## src/rtl/conv_interleaver_param_if.sv

```systemverilog
`default_nettype none
// ============================================================================
// Module      : conv_interleaver_param_if
// Description : Streaming bus for the convolutional interleaver: control
//               (mode/sync), valid-qualified input symbols and registered
//               output symbols with commutator position and priming flag.
// Revision    : 1.0 - initial release
// ============================================================================
interface conv_interleaver_param_if #(
  parameter int DATA_W = 8,
  parameter int SEL_W  = 2
);
  logic              mode;
  logic              sync;
  logic              in_valid;
  logic [DATA_W-1:0] in_data;
  logic              out_valid;
  logic [DATA_W-1:0] out_data;
  logic [SEL_W-1:0]  select;
  logic              primed;

  // Producer side: drives control and input symbols, observes the output.
  modport master (
    output mode, sync, in_valid, in_data,
    input  out_valid, out_data, select, primed
  );

  // Interleaver side.
  modport slave (
    input  mode, sync, in_valid, in_data,
    output out_valid, out_data, select, primed
  );
endinterface
`default_nettype wire

```

## src/rtl/conv_interleaver_param.sv

```systemverilog
`default_nettype none
// ============================================================================
// Module      : conv_interleaver_param
// Description : Forney convolutional interleaver / deinterleaver with runtime
//               mode, commutator resync and priming flag. Branch b delays
//               b*STEP visits (interleave) or (B-1-b)*STEP visits
//               (deinterleave). Both modes share one bank of physical FIFOs
//               whose depths are p*STEP; deinterleave maps branch b onto
//               physical FIFO B-1-b.
// Revision    : 1.0 - initial release
// ============================================================================
module conv_interleaver_param #(
  parameter int DATA_W   = 8,
  parameter int BRANCHES = 4,
  parameter int STEP     = 1,
  parameter int SEL_W    = $clog2(BRANCHES)
) (
  input  wire                       clk,
  input  wire                       reset,
  conv_interleaver_param_if.slave   bus
);

  // Accept index at which every branch has flushed its pre-sync contents.
  localparam int c_prime_idx = (BRANCHES - 1) * STEP * BRANCHES + (BRANCHES - 1);
  localparam int c_cnt_w     = $clog2(c_prime_idx + 1);

  logic                r_out_valid;
  logic [DATA_W-1:0]   r_out_data;
  logic [SEL_W-1:0]    r_select;
  logic                r_primed;
  logic [c_cnt_w-1:0]  r_acc_cnt;
  logic                r_mode;
  logic                r_boot;

  logic                w_accept;
  logic                w_mode;
  logic [SEL_W-1:0]    w_phys;
  logic [DATA_W-1:0]   w_tap [BRANCHES];

  // Until the first edge after reset release the mode input is used live,
  // so the register effectively samples it at release without needing an
  // asynchronous data load.
  assign w_mode   = r_boot ? bus.mode : r_mode;
  assign w_accept = bus.in_valid & ~bus.sync;
  assign w_phys   = w_mode ? (SEL_W'(BRANCHES - 1) - r_select) : r_select;

  // Physical FIFO 0 has no storage: the symbol passes straight through.
  assign w_tap[0] = bus.in_data;

  for (genvar p = 1; p < BRANCHES; p++) begin : g_branch
    localparam int c_depth = p * STEP;
    logic [DATA_W-1:0] r_cell [c_depth];

    // Shift one cell on every accept routed to this FIFO; the last cell is the oldest.
    always_ff @(posedge clk or negedge reset) begin
      if (!reset) begin
        for (int i = 0; i < c_depth; i++) begin
          r_cell[i] <= '0;
        end
      end else if (w_accept && (w_phys == SEL_W'(p))) begin
        r_cell[0] <= bus.in_data;
        for (int i = 1; i < c_depth; i++) begin
          r_cell[i] <= r_cell[i-1];
        end
      end
    end

    assign w_tap[p] = r_cell[c_depth-1];
  end

  // Mode register and the boot flag that hands mode over from the live input.
  always_ff @(posedge clk or negedge reset) begin
    if (!reset) begin
      r_mode <= 1'b0;
      r_boot <= 1'b1;
    end else begin
      r_boot <= 1'b0;
      if (bus.sync || r_boot) begin
        r_mode <= bus.mode;
      end
    end
  end

  // Commutator, output register and priming counter; sync wins over valid.
  always_ff @(posedge clk or negedge reset) begin
    if (!reset) begin
      r_out_valid <= 1'b0;
      r_out_data  <= '0;
      r_select    <= '0;
      r_primed    <= 1'b0;
      r_acc_cnt   <= '0;
    end else if (bus.sync) begin
      r_out_valid <= 1'b0;
      r_select    <= '0;
      r_primed    <= 1'b0;
      r_acc_cnt   <= '0;
    end else begin
      r_out_valid <= bus.in_valid;
      if (bus.in_valid) begin
        r_out_data <= w_tap[w_phys];
        r_select   <= (r_select == SEL_W'(BRANCHES - 1)) ? '0 : r_select + 1'b1;
        if (r_acc_cnt == c_cnt_w'(c_prime_idx)) begin
          r_primed <= 1'b1;
        end else begin
          r_acc_cnt <= r_acc_cnt + 1'b1;
        end
      end
    end
  end

  assign bus.out_valid = r_out_valid;
  assign bus.out_data  = r_out_data;
  assign bus.select    = r_select;
  assign bus.primed    = r_primed;

endmodule
`default_nettype wire

```

## src/flat_wrapper.sv

```systemverilog
// flat-port wrapper written by rule: the top's interface ports become plain ports
module conv_interleaver_param_flat 
#(
  parameter int DATA_W   = 8,
  parameter int BRANCHES = 4,
  parameter int STEP     = 1,
  parameter int SEL_W    = $clog2(BRANCHES)
)
  (clk, reset, bus_mode, bus_sync, bus_in_valid, bus_in_data, bus_out_valid, bus_out_data, bus_select, bus_primed);
  conv_interleaver_param_if #(.DATA_W(DATA_W), .SEL_W(SEL_W)) bus_i ();
  input  wire clk;
  input  wire reset;
  input wire logic [$bits(bus_i.mode)-1:0] bus_mode;
  input wire logic [$bits(bus_i.sync)-1:0] bus_sync;
  input wire logic [$bits(bus_i.in_valid)-1:0] bus_in_valid;
  input wire logic [$bits(bus_i.in_data)-1:0] bus_in_data;
  output wire logic [$bits(bus_i.out_valid)-1:0] bus_out_valid;
  output wire logic [$bits(bus_i.out_data)-1:0] bus_out_data;
  output wire logic [$bits(bus_i.select)-1:0] bus_select;
  output wire logic [$bits(bus_i.primed)-1:0] bus_primed;
  assign bus_i.mode = bus_mode;
  assign bus_i.sync = bus_sync;
  assign bus_i.in_valid = bus_in_valid;
  assign bus_i.in_data = bus_in_data;
  assign bus_out_valid = bus_i.out_valid;
  assign bus_out_data = bus_i.out_data;
  assign bus_select = bus_i.select;
  assign bus_primed = bus_i.primed;
  conv_interleaver_param #(.DATA_W(DATA_W), .BRANCHES(BRANCHES), .STEP(STEP), .SEL_W(SEL_W)) u_core (.clk(clk), .reset(reset), .bus(bus_i));
endmodule
```

## config.mk

```make
export PLATFORM = asap7
export DESIGN_NAME = conv_interleaver_param_flat
export DESIGN_NICKNAME = d
export VERILOG_FILES = /design/src/rtl/conv_interleaver_param_if.sv /design/src/rtl/conv_interleaver_param.sv /design/src/flat_wrapper.sv
export SDC_FILE = /design/constraint.sdc
export NUM_CORES = 1
export LEC_CHECK = 0
export BUFFER_PORTS_ARGS = -buffer_cell BUFx2_ASAP7_75t_R
export CORE_MARGIN = 1
export CORE_UTILIZATION = 40
export CORNER = BC
export DETAILED_ROUTE_END_ITERATION = 12
export PLACE_DENSITY = 0.62
export SYNTH_ARGS = -nofsm -noshare
export SYNTH_HDL_FRONTEND = slang
export SYNTH_SLANG_ARGS = --single-unit
```

## constraint.sdc

```tcl
# times in ps, capacitances in fF
create_clock -name clk -period 180 [get_ports clk]
set_input_delay 18 -clock clk [delete_from_list [all_inputs] [get_ports clk]]
set_output_delay 18 -clock clk [all_outputs]
set_load 1 [all_outputs]
```

Yosys cells after proc, flatten, opt, wreduce, memory -nomap -nowiden
Cells that the tools add are included.
- bits in registers: 66
- bits of input ports: 13
- word-level logic and storage cells: 50
- add/sub/neg operators: 3
- order comparisons: 1
- equal/unequal tests: 6
- multiplexer cells: 15
- bitwise gates (word level): 3
- reduce and logical (&&, ||, !) cells: 9
- operator list (cell ; count):
    $bmux W8 S2 ; 1
    $mux W8 ; 2
    $mux W4 ; 3
    $mux W2 ; 4
    $eq A2 B2 Y1 const B ; 3
    $reduce_and A2 Y1 ; 3
    $mux W1 ; 5
    $add A4 B1 Y4 const B ; 1
    $eq A4 B4 Y1 const B ; 1
    $reduce_bool A2 Y1 ; 2
    $ge A3 B3 Y1 const B ; 1
    $logic_and A1 B1 Y1 ; 3
    $not A2 Y3 ; 1
    $add A2 B1 Y2 const B ; 1
    $eq A2 B1 Y1 const B ; 1
    $ne A2 B2 Y1 const B ; 1
    $sub A2 B2 Y2 const A ; 1
    $and A1 B1 Y1 ; 1
    $logic_or A1 B1 Y1 ; 1
    $not A1 Y1 ; 1

Longest topological paths before layout
Gate-level depths: netlist of run 1.
- word-level depth: 6
- mapped depth: 8
- mapped depth without buffers: 7

Least setup slack after synthesis of run 1
Ideal clock, no wire load.
- kind: register to register
- from: reg u_core.r_boot
- to: reg u_core.g_branch[1].r_cell[5] in the netlist's numbering
- library setup time: 14.6 ps
- arrival: 190.8 ps
- slack: -25.4 ps
- cell stages (with the launch flop): 9
- path buffers: 2
- period minus slack after synthesis: 205.4 ps
- cells stage by stage: DFFASRHQNx1 > INVx2 > NAND2x1 > BUFx2 > NAND2x2 > AOI21x1 > BUFx6f > NAND2x1 > OA21x2
- word-level cells in the longest chain between the ends: 4
- ends and longest elaborated chain (what ; line ; text):
    from (decl) ; conv_interleaver_param.sv:33 ; logic r_boot;
    from (signal assigned) ; conv_interleaver_param.sv:75 ; r_boot <= 1'b1;
    from (signal assigned) ; conv_interleaver_param.sv:77 ; r_boot <= 1'b0;
    $mux W1 ; conv_interleaver_param.sv:43 ; assign w_mode = r_boot ? bus.mode : r_mode;
    $mux W2 ; conv_interleaver_param.sv:45 ; assign w_phys = w_mode ? (SEL_W'(BRANCHES - 1) - r_select) : r_select;
    $eq A2 B1 Y1 ; conv_interleaver_param.sv:60 ; end else if (w_accept && (w_phys == SEL_W'(p))) begin
    $logic_and A1 B1 Y1 ; conv_interleaver_param.sv:60 ;
    to (signal, indexed assignment) ; conv_interleaver_param.sv:63 ; r_cell[i] <= r_cell[i-1];
    to (decl) ; conv_interleaver_param.sv:52 ; logic [DATA_W-1:0] r_cell [c_depth];
No other way between the ends.
A chain may end at the register's enable or synchronous reset.

Worst setup path after layout of run 1
- from: reg u_core.r_boot
- to: reg u_core.g_branch[3].r_cell[22] in the netlist's numbering
- word-level cells in the longest chain between the ends: 4
- ends and longest elaborated chain (what ; line):
    $mux W1 ; conv_interleaver_param.sv:43
    $mux W2 ; conv_interleaver_param.sv:45
    $eq A2 B2 Y1 ; conv_interleaver_param.sv:60
    $logic_and A1 B1 Y1 ; conv_interleaver_param.sv:60
    to (signal, indexed assignment) ; conv_interleaver_param.sv:63
    to (decl) ; conv_interleaver_param.sv:52
No other way between the ends.

==> results of run 1 <==
## logic make-up after synthesis
| kind of cell | count (synthesis) | share of synthesized area, % |
|---|---|---|
| simple gates | 93 | 17.7 |
| flops | 66 | 51.9 |
| buf+inv | 41 | 5.08 |
| other cells | 2 | 0.182 |
| xor+xnor | 2 | 0.666 |
| compound gates | 105 | 24.4 |
## layout by cell type (no fill, tap or decap), types with 9 or more instances in the layout
| cell | synthesis | routed |
|---|---|---|
| OA21x2_ASAP7_75t_R | 37 | 37 |
| BUFx3_ASAP7_75t_R | 0 | 24 |
| TIEHIx1_ASAP7_75t_R | 1 | 66 |
| AND2x4_ASAP7_75t_R | 0 | 28 |
| AND3x1_ASAP7_75t_R | 12 | 12 |
| INVx1_ASAP7_75t_R | 24 | 24 |
| BUFx6f_ASAP7_75t_R | 1 | 17 |
| BUFx2_ASAP7_75t_R | 12 | 40 |
| DFFASRHQNx1_ASAP7_75t_R | 66 | 66 |
| NAND2x2_ASAP7_75t_R | 2 | 14 |
| NAND2x1_ASAP7_75t_R | 31 | 20 |
| AO21x1_ASAP7_75t_R | 21 | 17 |
| BUFx4_ASAP7_75t_R | 0 | 9 |
| AOI21x1_ASAP7_75t_R | 30 | 30 |
## flip-flops by register name, summed over array words and instances, names as in the netlist
register	count
u_core.g_branch.r_cell	48
u_core.bus.out_data	8
u_core.r_acc_cnt	4
u_core.bus.select	2
u_core.bus.out_valid	1
u_core.bus.primed	1
u_core.r_boot	1
u_core.r_mode	1
## tightest hold or removal path: stages
cell and delay (ps):
BUFx2_ASAP7_75t_R 15, AO21x1_ASAP7_75t_R 15, AND3x1_ASAP7_75t_R 11
## what timing repair did
item	CTS	global route
setup endpoints to repair	54	56
hold endpoints to repair	49	0
resized for setup	14	20
hold buffers	16	0
gates cloned	4	1
setup buffers	4	4
pin swaps	12	13
## metal layers
metal | wire, um | vias to the layer above | part of all wire [%] | track usage, %
M1 | - | 1273 | - | -
M2 | 410 | 1922 | 42 | 19.2
M3 | 463 | 176 | 47 | 13.9
M4 | 88 | 15 | 9.0 | 2.42
M5 | 17 | 0 | 1.7 | 2.00
M6 | 0 | 0 | 0 | 0
M7 | 0 | - | 0 | 0
## power by group through the flow
stage	Combinational, mW	Clock [mW]	Sequential [mW]
finish	0.684	0.439	0.951
floorplan	0.534	0	0.929
global route	0.715	0.458	0.964
detailed placement	0.630	0	0.950
global placement	0.624	0	0.948
CTS	0.660	0.441	0.941
## per-stage QoR
step | TNS, ps | util, %
after global placement | -312 | 49.8
after floorplan | -444 | -
after detailed placement | -413 | 49.8
after CTS | -490 | 53.4
final | -623 | 54.6
after global routing | -928 | 54.6
## worst max path at each step
stage | start | to | slack [ps] | depth (start not counted)
CTS | u_core.r_boot | u_core.g_branch[3].r_cell[19] | -17 | 7
global route | u_core.r_boot | u_core.g_branch[3].r_cell[19] | -22 | 7
detailed placement | u_core.r_boot | u_core.g_branch[3].r_cell[19] | -15 | 7
global placement | u_core.r_boot | u_core.g_branch[3].r_cell[22] | -12 | 7
finish | u_core.r_boot | u_core.g_branch[3].r_cell[22] | -17 | 7
floorplan | u_core.r_boot | u_core.g_branch[1].r_cell[5] | -14 | 7
## layout make-up
class	count	area [um^2]
fill	613	53.5
sequential	66	25.0
multi-input combinational	202	23.3
timing repair buffer	82	7.61
tie	67	2.93
tap	80	2.33
clock buffer	13	1.74
inverter	27	1.31
clock inverter	1	0.0729
==> results.txt, run 1 <==
* Worst Reg-to-Reg Cells: 7
* Detailed placer's ending HPWL: 663 um
- For the pin with the worst max-slew slack, the measured transition is 53.5 ps.
- Timing would allow up to 5090 MHz.
* Crit path DAT: 230 ps
- Count of H-tree levels built during CTS: 3
* Post-placement cell area: 58.7 um^2
* Worst hold path cell count: 3
- Cells with a size suffix above 1 make up 44.3% of the layout.
- After synthesis, the share of flip-flops with an asynchronous set or reset is 100%.
* Comb pwr share: 33.0%
* Average cell area after synthesis: 0.156 um^2
- Net switching is 29.9% of the power.
- In this run the power density over the cells is 32300 mW/mm^2.
- The worst-case IR drop observed on VDD is 10.4 mV.
* Iteration count of the initial detailed-routing pass: 4
* Number of synthesized register bits: 66
- The worst hold path terminates at u_core.bus.select[1].
* Core region area: 118 um^2
- The congestion estimate from routability-driven global placement came to 0.536.
- The first global-routing pass estimated 1600 um of wire.
- Pin placement for this block handled 25 I/O pins.
* Final hold slack: 1.96 ps
- The largest total area in the synthesized netlist belongs to DFFASRHQNx1_ASAP7_75t_R.
- Clock latency on the worst-skew pair, taken at its later pin, is 46 ps.
- Post-synthesis instance area: 48.2 um^2
- For this run, the number of standard cells in the final layout without fillers is 538.
- STA classifies the critical path startpoint as a flip-flop.
* Top_reg_cell synth: DFFASRHQNx1_ASAP7_75t_R
- The total count of max-transition violations in the final report came to 0.
- Max-cap violations in this run came to 0.
* Proportion of power drawn by the clock network: 21.2%
* Switching component of the power: 620 uW
* Static leakage power: 37.8 nW
- The number of placed instances, taps included, is 495.
* Category of the worst setup path capture point: flip-flop
- Of all nets on the critical path, the largest fanout is 6.
- Detailed routing inserted a total of 3386 vias.
- Setup slack on the critical path of the routed design comes to -16.6 ps.
- Dividing the detail-routed via count by the number of cells gives 6.29.
- By area the synthesized netlist is led by DFFASRHQNx1_ASAP7_75t_R, OA21x2_ASAP7_75t_R, AOI21x1_ASAP7_75t_R, AND2x2_ASAP7_75t_R, NAND2x1_ASAP7_75t_R.
- DIE HEIGHT: 13.0 um
- The detail route stage leaves a number of antenna-violating nets equal to 0.
- Synth warn: 1
- The number of global-route vias before repair came to 3128.
- Wires add up to 978 um.
- Most frequent cells after synthesis: DFFASRHQNx1_ASAP7_75t_R, OA21x2_ASAP7_75t_R, AND2x2_ASAP7_75t_R
- At the worst endpoint, the required time is 213 ps.
- Post-Route Skew: 2.51 ps
* Internal power summed over all cells: 1.45 mW
- Wire length per cell after detailed routing: 1.82 um
- The checks that failed: setup timing.
* Register share of total power: 45.9%
* Maximum root-to-sink buffer count: 2
- Post-synthesis cell type count: 28
* Number of port buffers: 24
- The detailed router finished its first iteration with 142 violations.
- Number of antenna diodes: 0
- Clock buffer count from CTS: 9
- For this run, the total global-route usage over all layers was measured as 7.58%.
* Sequential element share of the synthesized area: 51.9%
- Clock tree from TritonCTS: built
- Critical Path, Cell by Cell: INVx2 > AND2x4 > OR4x1 > AO21x2 > BUFx4f > NAND2x1 > OA21x2
- Crit path buf inv count: 2
- Headroom to the max-slew limit came out at 83.3%.
* Remaining global-route overflow: 0
* Clock root buffer: BUFx4_ASAP7_75t_R
- Compared with the post-synthesis result, the final layout area differs by 33.4%.
- After floorplanning, the core was divided into 40 placement rows.
* Number of clock sinks: 66
- The floorplan step defined a die boundary enclosing 168 um^2.
* R2r startpoint: u_core.r_boot
- Synth Instances: 309
- Post-route fraction of the period consumed by the critical path: 109%
- Area fraction of the dominant cell type after synthesis: 51.9%
- Cell family contributing the most delay on the critical path: simple AND/OR/NAND/NOR gates
- After the last flow step, the layout net total stands at 468.
* DRC viols: 0
- The final number of hold-violating endpoints was 0.
* Count leader, synth: DFFASRHQNx1_ASAP7_75t_R
* Pin count of the biggest net entering global routing: 25
* Unrepaired setup endpoints after global routing: yes
* Min Clock Period, post-route: 197 ps
* Clock transition at the registers of the reported paths: 15 ps
- Die Wd: 13.0 um
- Status: finished with violations
- The startpoint identified for the worst hold timing path is bus_in_valid.
- On the critical path, the stage with the largest delay is an instance of DFFASRHQNx1_ASAP7_75t_R.
* Effective utilization at floorplan: 40.9%
* Critical path class: flip-flop to flip-flop
- After layout, the design draws a total of 2.07 mW.
- The tightest min-delay check is of the input pin to flip-flop type.
- Setup-failing EPs final: 56
- In this design, the stage delay of the slowest critical-path cell is 51 ps.
* End of the worst register-to-register path: u_core.g_branch[3].r_cell[22]
- Prior to clock tree synthesis, the placed netlist has a worst setup slack of -15.1 ps.
* Finished layout cell area: 64.3 um^2
- The setup check on the worst reg-to-reg path leaves a slack of -17 ps.
No activity file was read; power rests on OpenSTA's default activity.
==> run 2, diff against run 1 <==
--- a/config.mk
+++ b/config.mk
@@ -9,8 +9,10 @@
 export CORE_MARGIN = 1
 export CORE_UTILIZATION = 40
 export CORNER = BC
+export CTS_CLUSTER_DIAMETER = 15
 export DETAILED_ROUTE_END_ITERATION = 12
 export PLACE_DENSITY = 0.62
+export SKIP_CTS_REPAIR_TIMING = 1
 export SYNTH_ARGS = -nofsm -noshare
 export SYNTH_HDL_FRONTEND = slang
 export SYNTH_SLANG_ARGS = --single-unit
==> results.txt, run 2 (synthesized netlist as in run 1, its figures left out) <==
- Worst path required time: 212 ps (was 213 ps)
- Final hold slack: 1.86 ps (was 1.96 ps)
- The routability congestion estimate came to 0.536 (unchanged).
* Endpoints failing hold: 0 (unchanged)
- The cell family contributing the most delay on the critical path is simple AND/OR/NAND/NOR gates (unchanged).
* Clock tree from TritonCTS: built (unchanged)
* Post-detailed-route via-to-cell ratio: 6.37 (was 6.29)
* Number of port buffers: 24 (unchanged)
* DRC viols: 0 (unchanged)
- Setup-failing EPs final: 56 (unchanged)
- Effective utilization at floorplan: 40.9% (unchanged)
* Maximum root-to-sink buffer count: 2 (unchanged)
- Worst Reg-to-Reg Cells: 7 (unchanged)
- The fraction of layout cells with a size suffix above 1 is 44.4% (was 44.3%).
* Critical Path, Cell by Cell: INVx2 > AND2x4 > OR4x1 > AO21x2 > BUFx6f > AND2x2 > AOI21x1 (was INVx2 > AND2x4 > OR4x1 > AO21x2 > BUFx4f > NAND2x1 > OA21x2)
- The number of flip-flops under the largest register name is 48 (unchanged).
* Worst min-delay path category: input pin to flip-flop (unchanged)
- Worst skew pair latency: 46 ps (about the same)
* Maximum VDD drop: 10.4 mV (about the same)
* Iteration count of the initial detailed-routing pass: 4 (unchanged)
- The register containing the most flip-flops in the final layout was u_core.g_branch.r_cell (unchanged).
* Status: finished with violations (unchanged)
- The minimum setup slack in the final design is -18.9 ps (was -16.6 ps).
* Total Power: 2.08 mW (was 2.07 mW)
- Slew Viols, Final: 0 (unchanged)
* Site row count: 40 (unchanged)
* DIE HEIGHT: 13.0 um (unchanged)
* Kind of launch point of the worst setup path: flip-flop (unchanged)
* Area of the multi-input gates: 23.3 um^2 (about the same)
* Number of non-filler instances in the completed layout: 537 (was 538)
* Area of the die: 168 um^2 (unchanged)
- Number of clock sinks: 66 (unchanged)
- Critical-path top delay cell: DFFASRHQNx1_ASAP7_75t_R (unchanged)
* Layout-stage area growth over the synthesis result: 33.0% (was 33.4%)
- The post-detailed-route wirelength per cell came to 1.83 um (was 1.82 um).
- The width of the die came to 13.0 um (unchanged).
* Areal power density over the cells: 32400 mW/mm^2 (was 32300 mW/mm^2)
* Fillers: 619 (was 613)
- Final core utilization: 54.4% (was 54.6%)
- Reported max-cap violation count: 0 (unchanged)
- The root cell of the clock tree was BUFx4_ASAP7_75t_R (unchanged).
- The final period demand of the worst path was 199 ps (was 197 ps).
- Detailed placer's ending HPWL: 663 um (unchanged)
* Post-placement cell area: 58.7 um^2 (unchanged)
- The transition at the pin with the smallest max-transition slack is 53.6 ps (was 53.5 ps).
* Category of the worst setup path capture point: flip-flop (unchanged)
* Crit path DAT: 231 ps (was 230 ps)
- The area used by sequential logic in the layout came to 25.0 um^2 (unchanged).
- Clock transition at the registers of the reported paths: 15 ps (about the same)
- The number of nets in the final layout was 467 (was 468).
- Max stage delay on crit path: 53 ps (was 51 ps)
- The number of instances in the placed design was 495 (unchanged).
- The hold-critical path depth is 3 (unchanged).
- The combined buffer and inverter count along the critical path is 2 (unchanged).
* Static leakage power: 37.4 nW (was 37.8 nW)
- The boundary pin count was 25 (unchanged).
- The sum of negative setup slack is -615 ps (was -623 ps).
* Count of H-tree levels built during CTS: 3 (unchanged)
* Post-route fraction of the period consumed by the critical path: 111% (was 109%)
- Pin count of the biggest net entering global routing: 25 (unchanged)
- Final wirelength: 985 um (was 978 um)
- The achievable frequency was 5030 MHz (was 5090 MHz).
- Relative max-transition margin: 83.3% (about the same)
* Vias post-DR: 3422 (was 3386)
- The area inside the core boundary is 118 um^2 (unchanged).
- Finished layout cell area: 64.1 um^2 (was 64.3 um^2)
- Most frequent cells in the layout: DFFASRHQNx1_ASAP7_75t_R, TIEHIx1_ASAP7_75t_R, BUFx2_ASAP7_75t_R (unchanged).
* Critical path depth in cells: 7 (unchanged)
- Vias in the first global route: 2966 (was 3128)
* Worst slack, placed: -15.1 ps (unchanged)
- The number of clock buffers inserted by TritonCTS came to 9 (unchanged).
- Number of design-rule violations left by the first detailed-router iteration: 160 (was 142)
- Global-route wire length before repair: 1510 um (was 1600 um)
- Post-Route Skew: 2.67 ps (was 2.51 ps)
- Violated checks: setup timing (unchanged).
- Unrepaired setup endpoints after global routing: yes (unchanged)
- The overflow left after global routing came to 0 (unchanged).
- Post-detailed-route count of antenna-violating nets: 0 (unchanged)
- The critical-path maximum fanout is 12 (was 6).
* Number of antenna diodes: 0 (unchanged)
* Critical path class: flip-flop to flip-flop (unchanged)
- The global routing usage summed across all routing layers was 7.12% (was 7.58%).
-- run 2: worst paths after layout --
path                                               start                           end  slack (ps)
setup / recovery                           u_core.r_boot  u_core.g_branch[3].r_cell[9]         -19
hold / removal                              bus_in_valid          u_core.bus.select[1]           2
setup reg to reg                           u_core.r_boot  u_core.g_branch[3].r_cell[9]         -19
hold reg to reg            u_core.g_branch[3].r_cell[15]  u_core.g_branch[3].r_cell[7]          39
max in group asynchronous                          reset  u_core.g_branch[1].r_cell[6]         131
min in group asynchronous                          reset                 u_core.r_boot           5
-- run 2: area by class of cell --
class | instances | share of cell area (%)
flip-flops and latches | 66 | 39.0
multi-input cells | 203 | 36.4
repair buffers | 80 | 11.4
tie cells | 67 | 4.57
well taps | 80 | 3.64
clock buffers | 13 | 2.71
inverters | 27 | 2.05
clock inverters | 1 | 0.114
-- run 2: worst min-delay path: cells and delay by family --
family / cells / cell delay [ps]
AOI/OAI and AO/OA: 1 / 15
buffers and inverters: 1 / 15
and+or+nand+nor: 1 / 11
-- run 2: layer usage --
layer / track usage, % / part of all wire [%] / vias to the layer above / wire length [um]
M1: - / - / 1272 / -
M2: 18.2 / 41 / 1951 / 403
M3: 12.7 / 47 / 174 / 466
M4: 2.49 / 9.5 / 25 / 94
M5: 2.03 / 2.0 / 0 / 20
M6: 0 / 0 / 0 / 0
M7: 0 / 0 / - / 0
-- run 2: where the power goes --
group          leakage [nW]  internal (mW)  switching, mW
Clock                  1.49          0.246          0.194
Sequential             8.10          0.783          0.171
Combinational          27.8          0.425          0.257
Total                  37.4           1.45          0.622
==> run 3, diff against run 2 <==
--- a/config.mk
+++ b/config.mk
@@ -11,7 +11,7 @@
 export CORNER = BC
 export CTS_CLUSTER_DIAMETER = 15
 export DETAILED_ROUTE_END_ITERATION = 12
-export PLACE_DENSITY = 0.62
+export PLACE_DENSITY = 0.59
 export SKIP_CTS_REPAIR_TIMING = 1
 export SYNTH_ARGS = -nofsm -noshare
 export SYNTH_HDL_FRONTEND = slang
==> results.txt, run 3 (synthesized netlist as in run 1, its figures left out) <==
- Ports placed on the boundary: 25 (unchanged)
* Cell family contributing the most delay on the critical path: simple AND/OR/NAND/NOR gates (unchanged)
- Violated checks: setup timing (unchanged).
* Worst min-delay path category: input pin to flip-flop (unchanged)
- Area of the die: 168 um^2 (unchanged)
- The switching share of power came to 30.6% (was 30.0%).
- Switching component of the power: 627 uW (was 622 uW)
- The destination of the worst hold path was u_core.bus.select[1] (unchanged).
- Layout-stage area growth over the synthesis result: 31.3% (was 33.0%)
* Number of antenna diodes: 0 (unchanged)
- Effective utilization at floorplan: 40.9% (unchanged)
* Reported max-cap violation count: 0 (unchanged)
- Crit path DAT: 233 ps (was 231 ps)
- The number of nets in the final layout was 463 (was 467).
- Unrepaired setup endpoints after global routing: yes (unchanged).
- Setup-failing EPs final: 56 (unchanged)
- The H-tree depth is 3 (unchanged).
- Worst Reg-to-Reg Cells: 7 (unchanged)
- The count of nets left with antenna violations after detail routing was 0 (unchanged).
* Wire length per cell after detailed routing: 1.88 um (was 1.83 um)
* Final core utilization: 53.7% (was 54.4%)
- The via count normalized by instance count was 6.28 (was 6.37).
* Core region area: 118 um^2 (unchanged)
- The total stage count of the critical path is 7 (unchanged).
* Largest register by flop count: u_core.g_branch.r_cell (unchanged)
* Kind of launch point of the worst setup path: flip-flop (unchanged)
- Number of port buffers: 24 (unchanged)
- The maximum cell stage delay along the critical path was 53 ps (about the same).
* Detailed placer's ending HPWL: 705 um (was 663 um)
- The total number of vias came to 3359 (was 3422).
* Clock root buffer: BUFx4_ASAP7_75t_R (unchanged)
- The kind of critical path is flip-flop to flip-flop (unchanged).
* Maximum root-to-sink buffer count: 2 (unchanged)
* Vias in the first global route: 3041 (was 2966)
* R2r setup slk: -21 ps (was -19 ps)
- The largest net degree at the start of global routing is 30 (was 25).
- Critical Path, Cell by Cell: INVx2 > AND2x4 > OR4x1 > AO21x2 > BUFx12f > NAND2x1 > OA21x2 (was INVx2 > AND2x4 > OR4x1 > AO21x2 > BUFx6f > AND2x2 > AOI21x1)
- Register share of total power: 46.3% (was 46.0%)
- Worst path required time: 212 ps (about the same)
- The peak supply drop came to 13.7 mV (was 10.4 mV).
- Startpoint of the worst hold path: bus_in_valid (unchanged)
- The insertion delay of the later-clocked pin in the worst-skew pair came to 46 ps (about the same).
- The fraction of layout cells with a size suffix above 1 is 43.5% (was 44.4%).
- Remaining global-route overflow: 0 (unchanged)
* Global placement routability congestion: 0.534 (was 0.536)
- Post-Route Skew: 2.64 ps (was 2.67 ps)
* Post-layout worst setup margin: -21.2 ps (was -18.9 ps)
* Critical-path top delay cell: DFFASRHQNx1_ASAP7_75t_R (unchanged)
* Min Clock Period, post-route: 201 ps (was 199 ps)
* Internal power summed over all cells: 1.43 mW (was 1.45 mW)
- The global routing usage summed across all routing layers came to 7.46% (was 7.12%).
* Static leakage power: 35.9 nW (was 37.4 nW)
- The post-route DRC violation count is 0 (unchanged).
- Maximum fanout count along the critical path: 17 (was 12)
* Clock transition at the registers of the reported paths: 16 ps (was 15 ps)
- Total Power: 2.05 mW (was 2.08 mW)
- The worst setup slack after placement was -14.1 ps (was -15.1 ps).
* Max frequency: 4970 MHz (was 5030 MHz)
- Post-route fraction of the period consumed by the critical path: 112% (was 111%)
- Clock buffer count from CTS: 9 (unchanged)
* Worst hold path cell count: 3 (unchanged)
- Category of the worst setup path capture point: flip-flop (unchanged)
* Number of clock sinks: 66 (unchanged)
- The combinational cell fraction of total power is 32.2% (was 32.9%).
- The reg-to-reg critical path endpoint was u_core.g_branch[3].r_cell[19] (was u_core.g_branch[3].r_cell[9]).
* Status: finished with violations (unchanged)
- The height of the die is 13.0 um (unchanged).
- Most frequent cells in the layout: DFFASRHQNx1_ASAP7_75t_R, TIEHIx1_ASAP7_75t_R, BUFx2_ASAP7_75t_R (unchanged)
- The total wirelength of the detailed-routed design is 1010 um (was 985 um).
- Clock tree from TritonCTS: built (unchanged)
* Measured slew at the worst slew-check pin: 68.6 ps (was 53.6 ps)
- Flip-flop count of the largest register after layout: 48 (unchanged)
- R2r startpoint: u_core.r_boot (unchanged)
* Proportion of power drawn by the clock network: 21.4% (was 21.2%)
- Site row count: 40 (unchanged)
- The normalized max-slew margin was 78.6% (was 83.3%).
- Areal power density over the cells: 32400 mW/mm^2 (about the same)
* Number of design-rule violations left by the first detailed-router iteration: 135 (was 160)
* Die Wd: 13.0 um (unchanged)
- The global-route wire length before repair was 1560 um (was 1510 um).
* Crit path buf inv count: 2 (unchanged)
- The total count of max-transition violations in the final report is 0 (unchanged).
* Iteration count of the initial detailed-routing pass: 4 (unchanged)
- The final number of hold-violating endpoints came to 0 (unchanged).
==> run 3: cell types whose count changed in the layout (fill, tap and decap cells not counted), moves of 2 or more <==
cell,before,now
BUFx2_ASAP7_75t_R,41,43
NAND2x1_ASAP7_75t_R,19,21
BUFx6f_ASAP7_75t_R,16,13
AND2x2_ASAP7_75t_R,10,13
NAND2x2_ASAP7_75t_R,15,12
AO21x1_ASAP7_75t_R,17,19
AO21x2_ASAP7_75t_R,4,2
AND2x4_ASAP7_75t_R,27,22
==> run 3: through the flow <==
stage / std cells / TNS, ps / hold slack, ps / instance area (um^2)
global route: 535 / -1137 / 0.0655 / 63.3
global placement: 498 / -539 / 31.7 / 59.0
CTS: 514 / -744 / -19.3 / 60.9
finish: 535 / -881 / 1.37 / 63.3
detailed placement: 498 / -562 / 31.2 / 59.0
floorplan: 374 / -444 / -7.79 / 52.8
==> run 3: routing by layer <==
layer	routed length [um]	vias to the layer above	global-route usage (%)
M2	420	1912	18.9
M1	-	1263	-
M7	0	-	0
M3	487	162	13.9
M6	0	0	0
M5	16	0	2.03
M4	80	22	2.11
==> run 3: layout make-up <==
type	instances	area [um^2]
clock buffer	13	1.63
clock inverter	3	0.233
fill	641	54.5
inverter	27	1.31
multi-input combinational	200	22.6
sequential	66	25.0
tap	80	2.33
tie	67	2.93
timing repair buffer	79	7.23
==> run 3: power by group through the flow <==
stage / logic (mW) / clock network [mW] / registers [mW]
2_1_floorplan: 0.534 / 0 / 0.929
3_3_place_gp: 0.626 / 0 / 0.955
3_5_place_dp: 0.632 / 0 / 0.956
4_1_cts: 0.633 / 0.447 / 0.942
5_1_grt: 0.692 / 0.465 / 0.963
6_report: 0.662 / 0.440 / 0.952
==> run 3: worst min-delay path: cells and delay by family <==
family | cells | cell delay, ps
AND/OR/NAND/NOR | 1 | 12
AO/OA/AOI/OAI | 1 | 15
buffers and inverters | 1 | 15
==> run 3: worst max path at each step <==
| stage | start | endpoint | slack (ps) |
|---|---|---|---|
| floorplan | u_core.r_boot | u_core.g_branch[1].r_cell[5] | -14 |
| global placement | u_core.r_boot | u_core.g_branch[3].r_cell[8] | -13 |
| detailed placement | u_core.r_boot | u_core.g_branch[3].r_cell[8] | -14 |
| CTS | u_core.r_boot | u_core.g_branch[3].r_cell[8] | -18 |
| global route | u_core.r_boot | u_core.g_branch[3].r_cell[18] | -26 |
| finish | u_core.r_boot | u_core.g_branch[3].r_cell[19] | -21 |
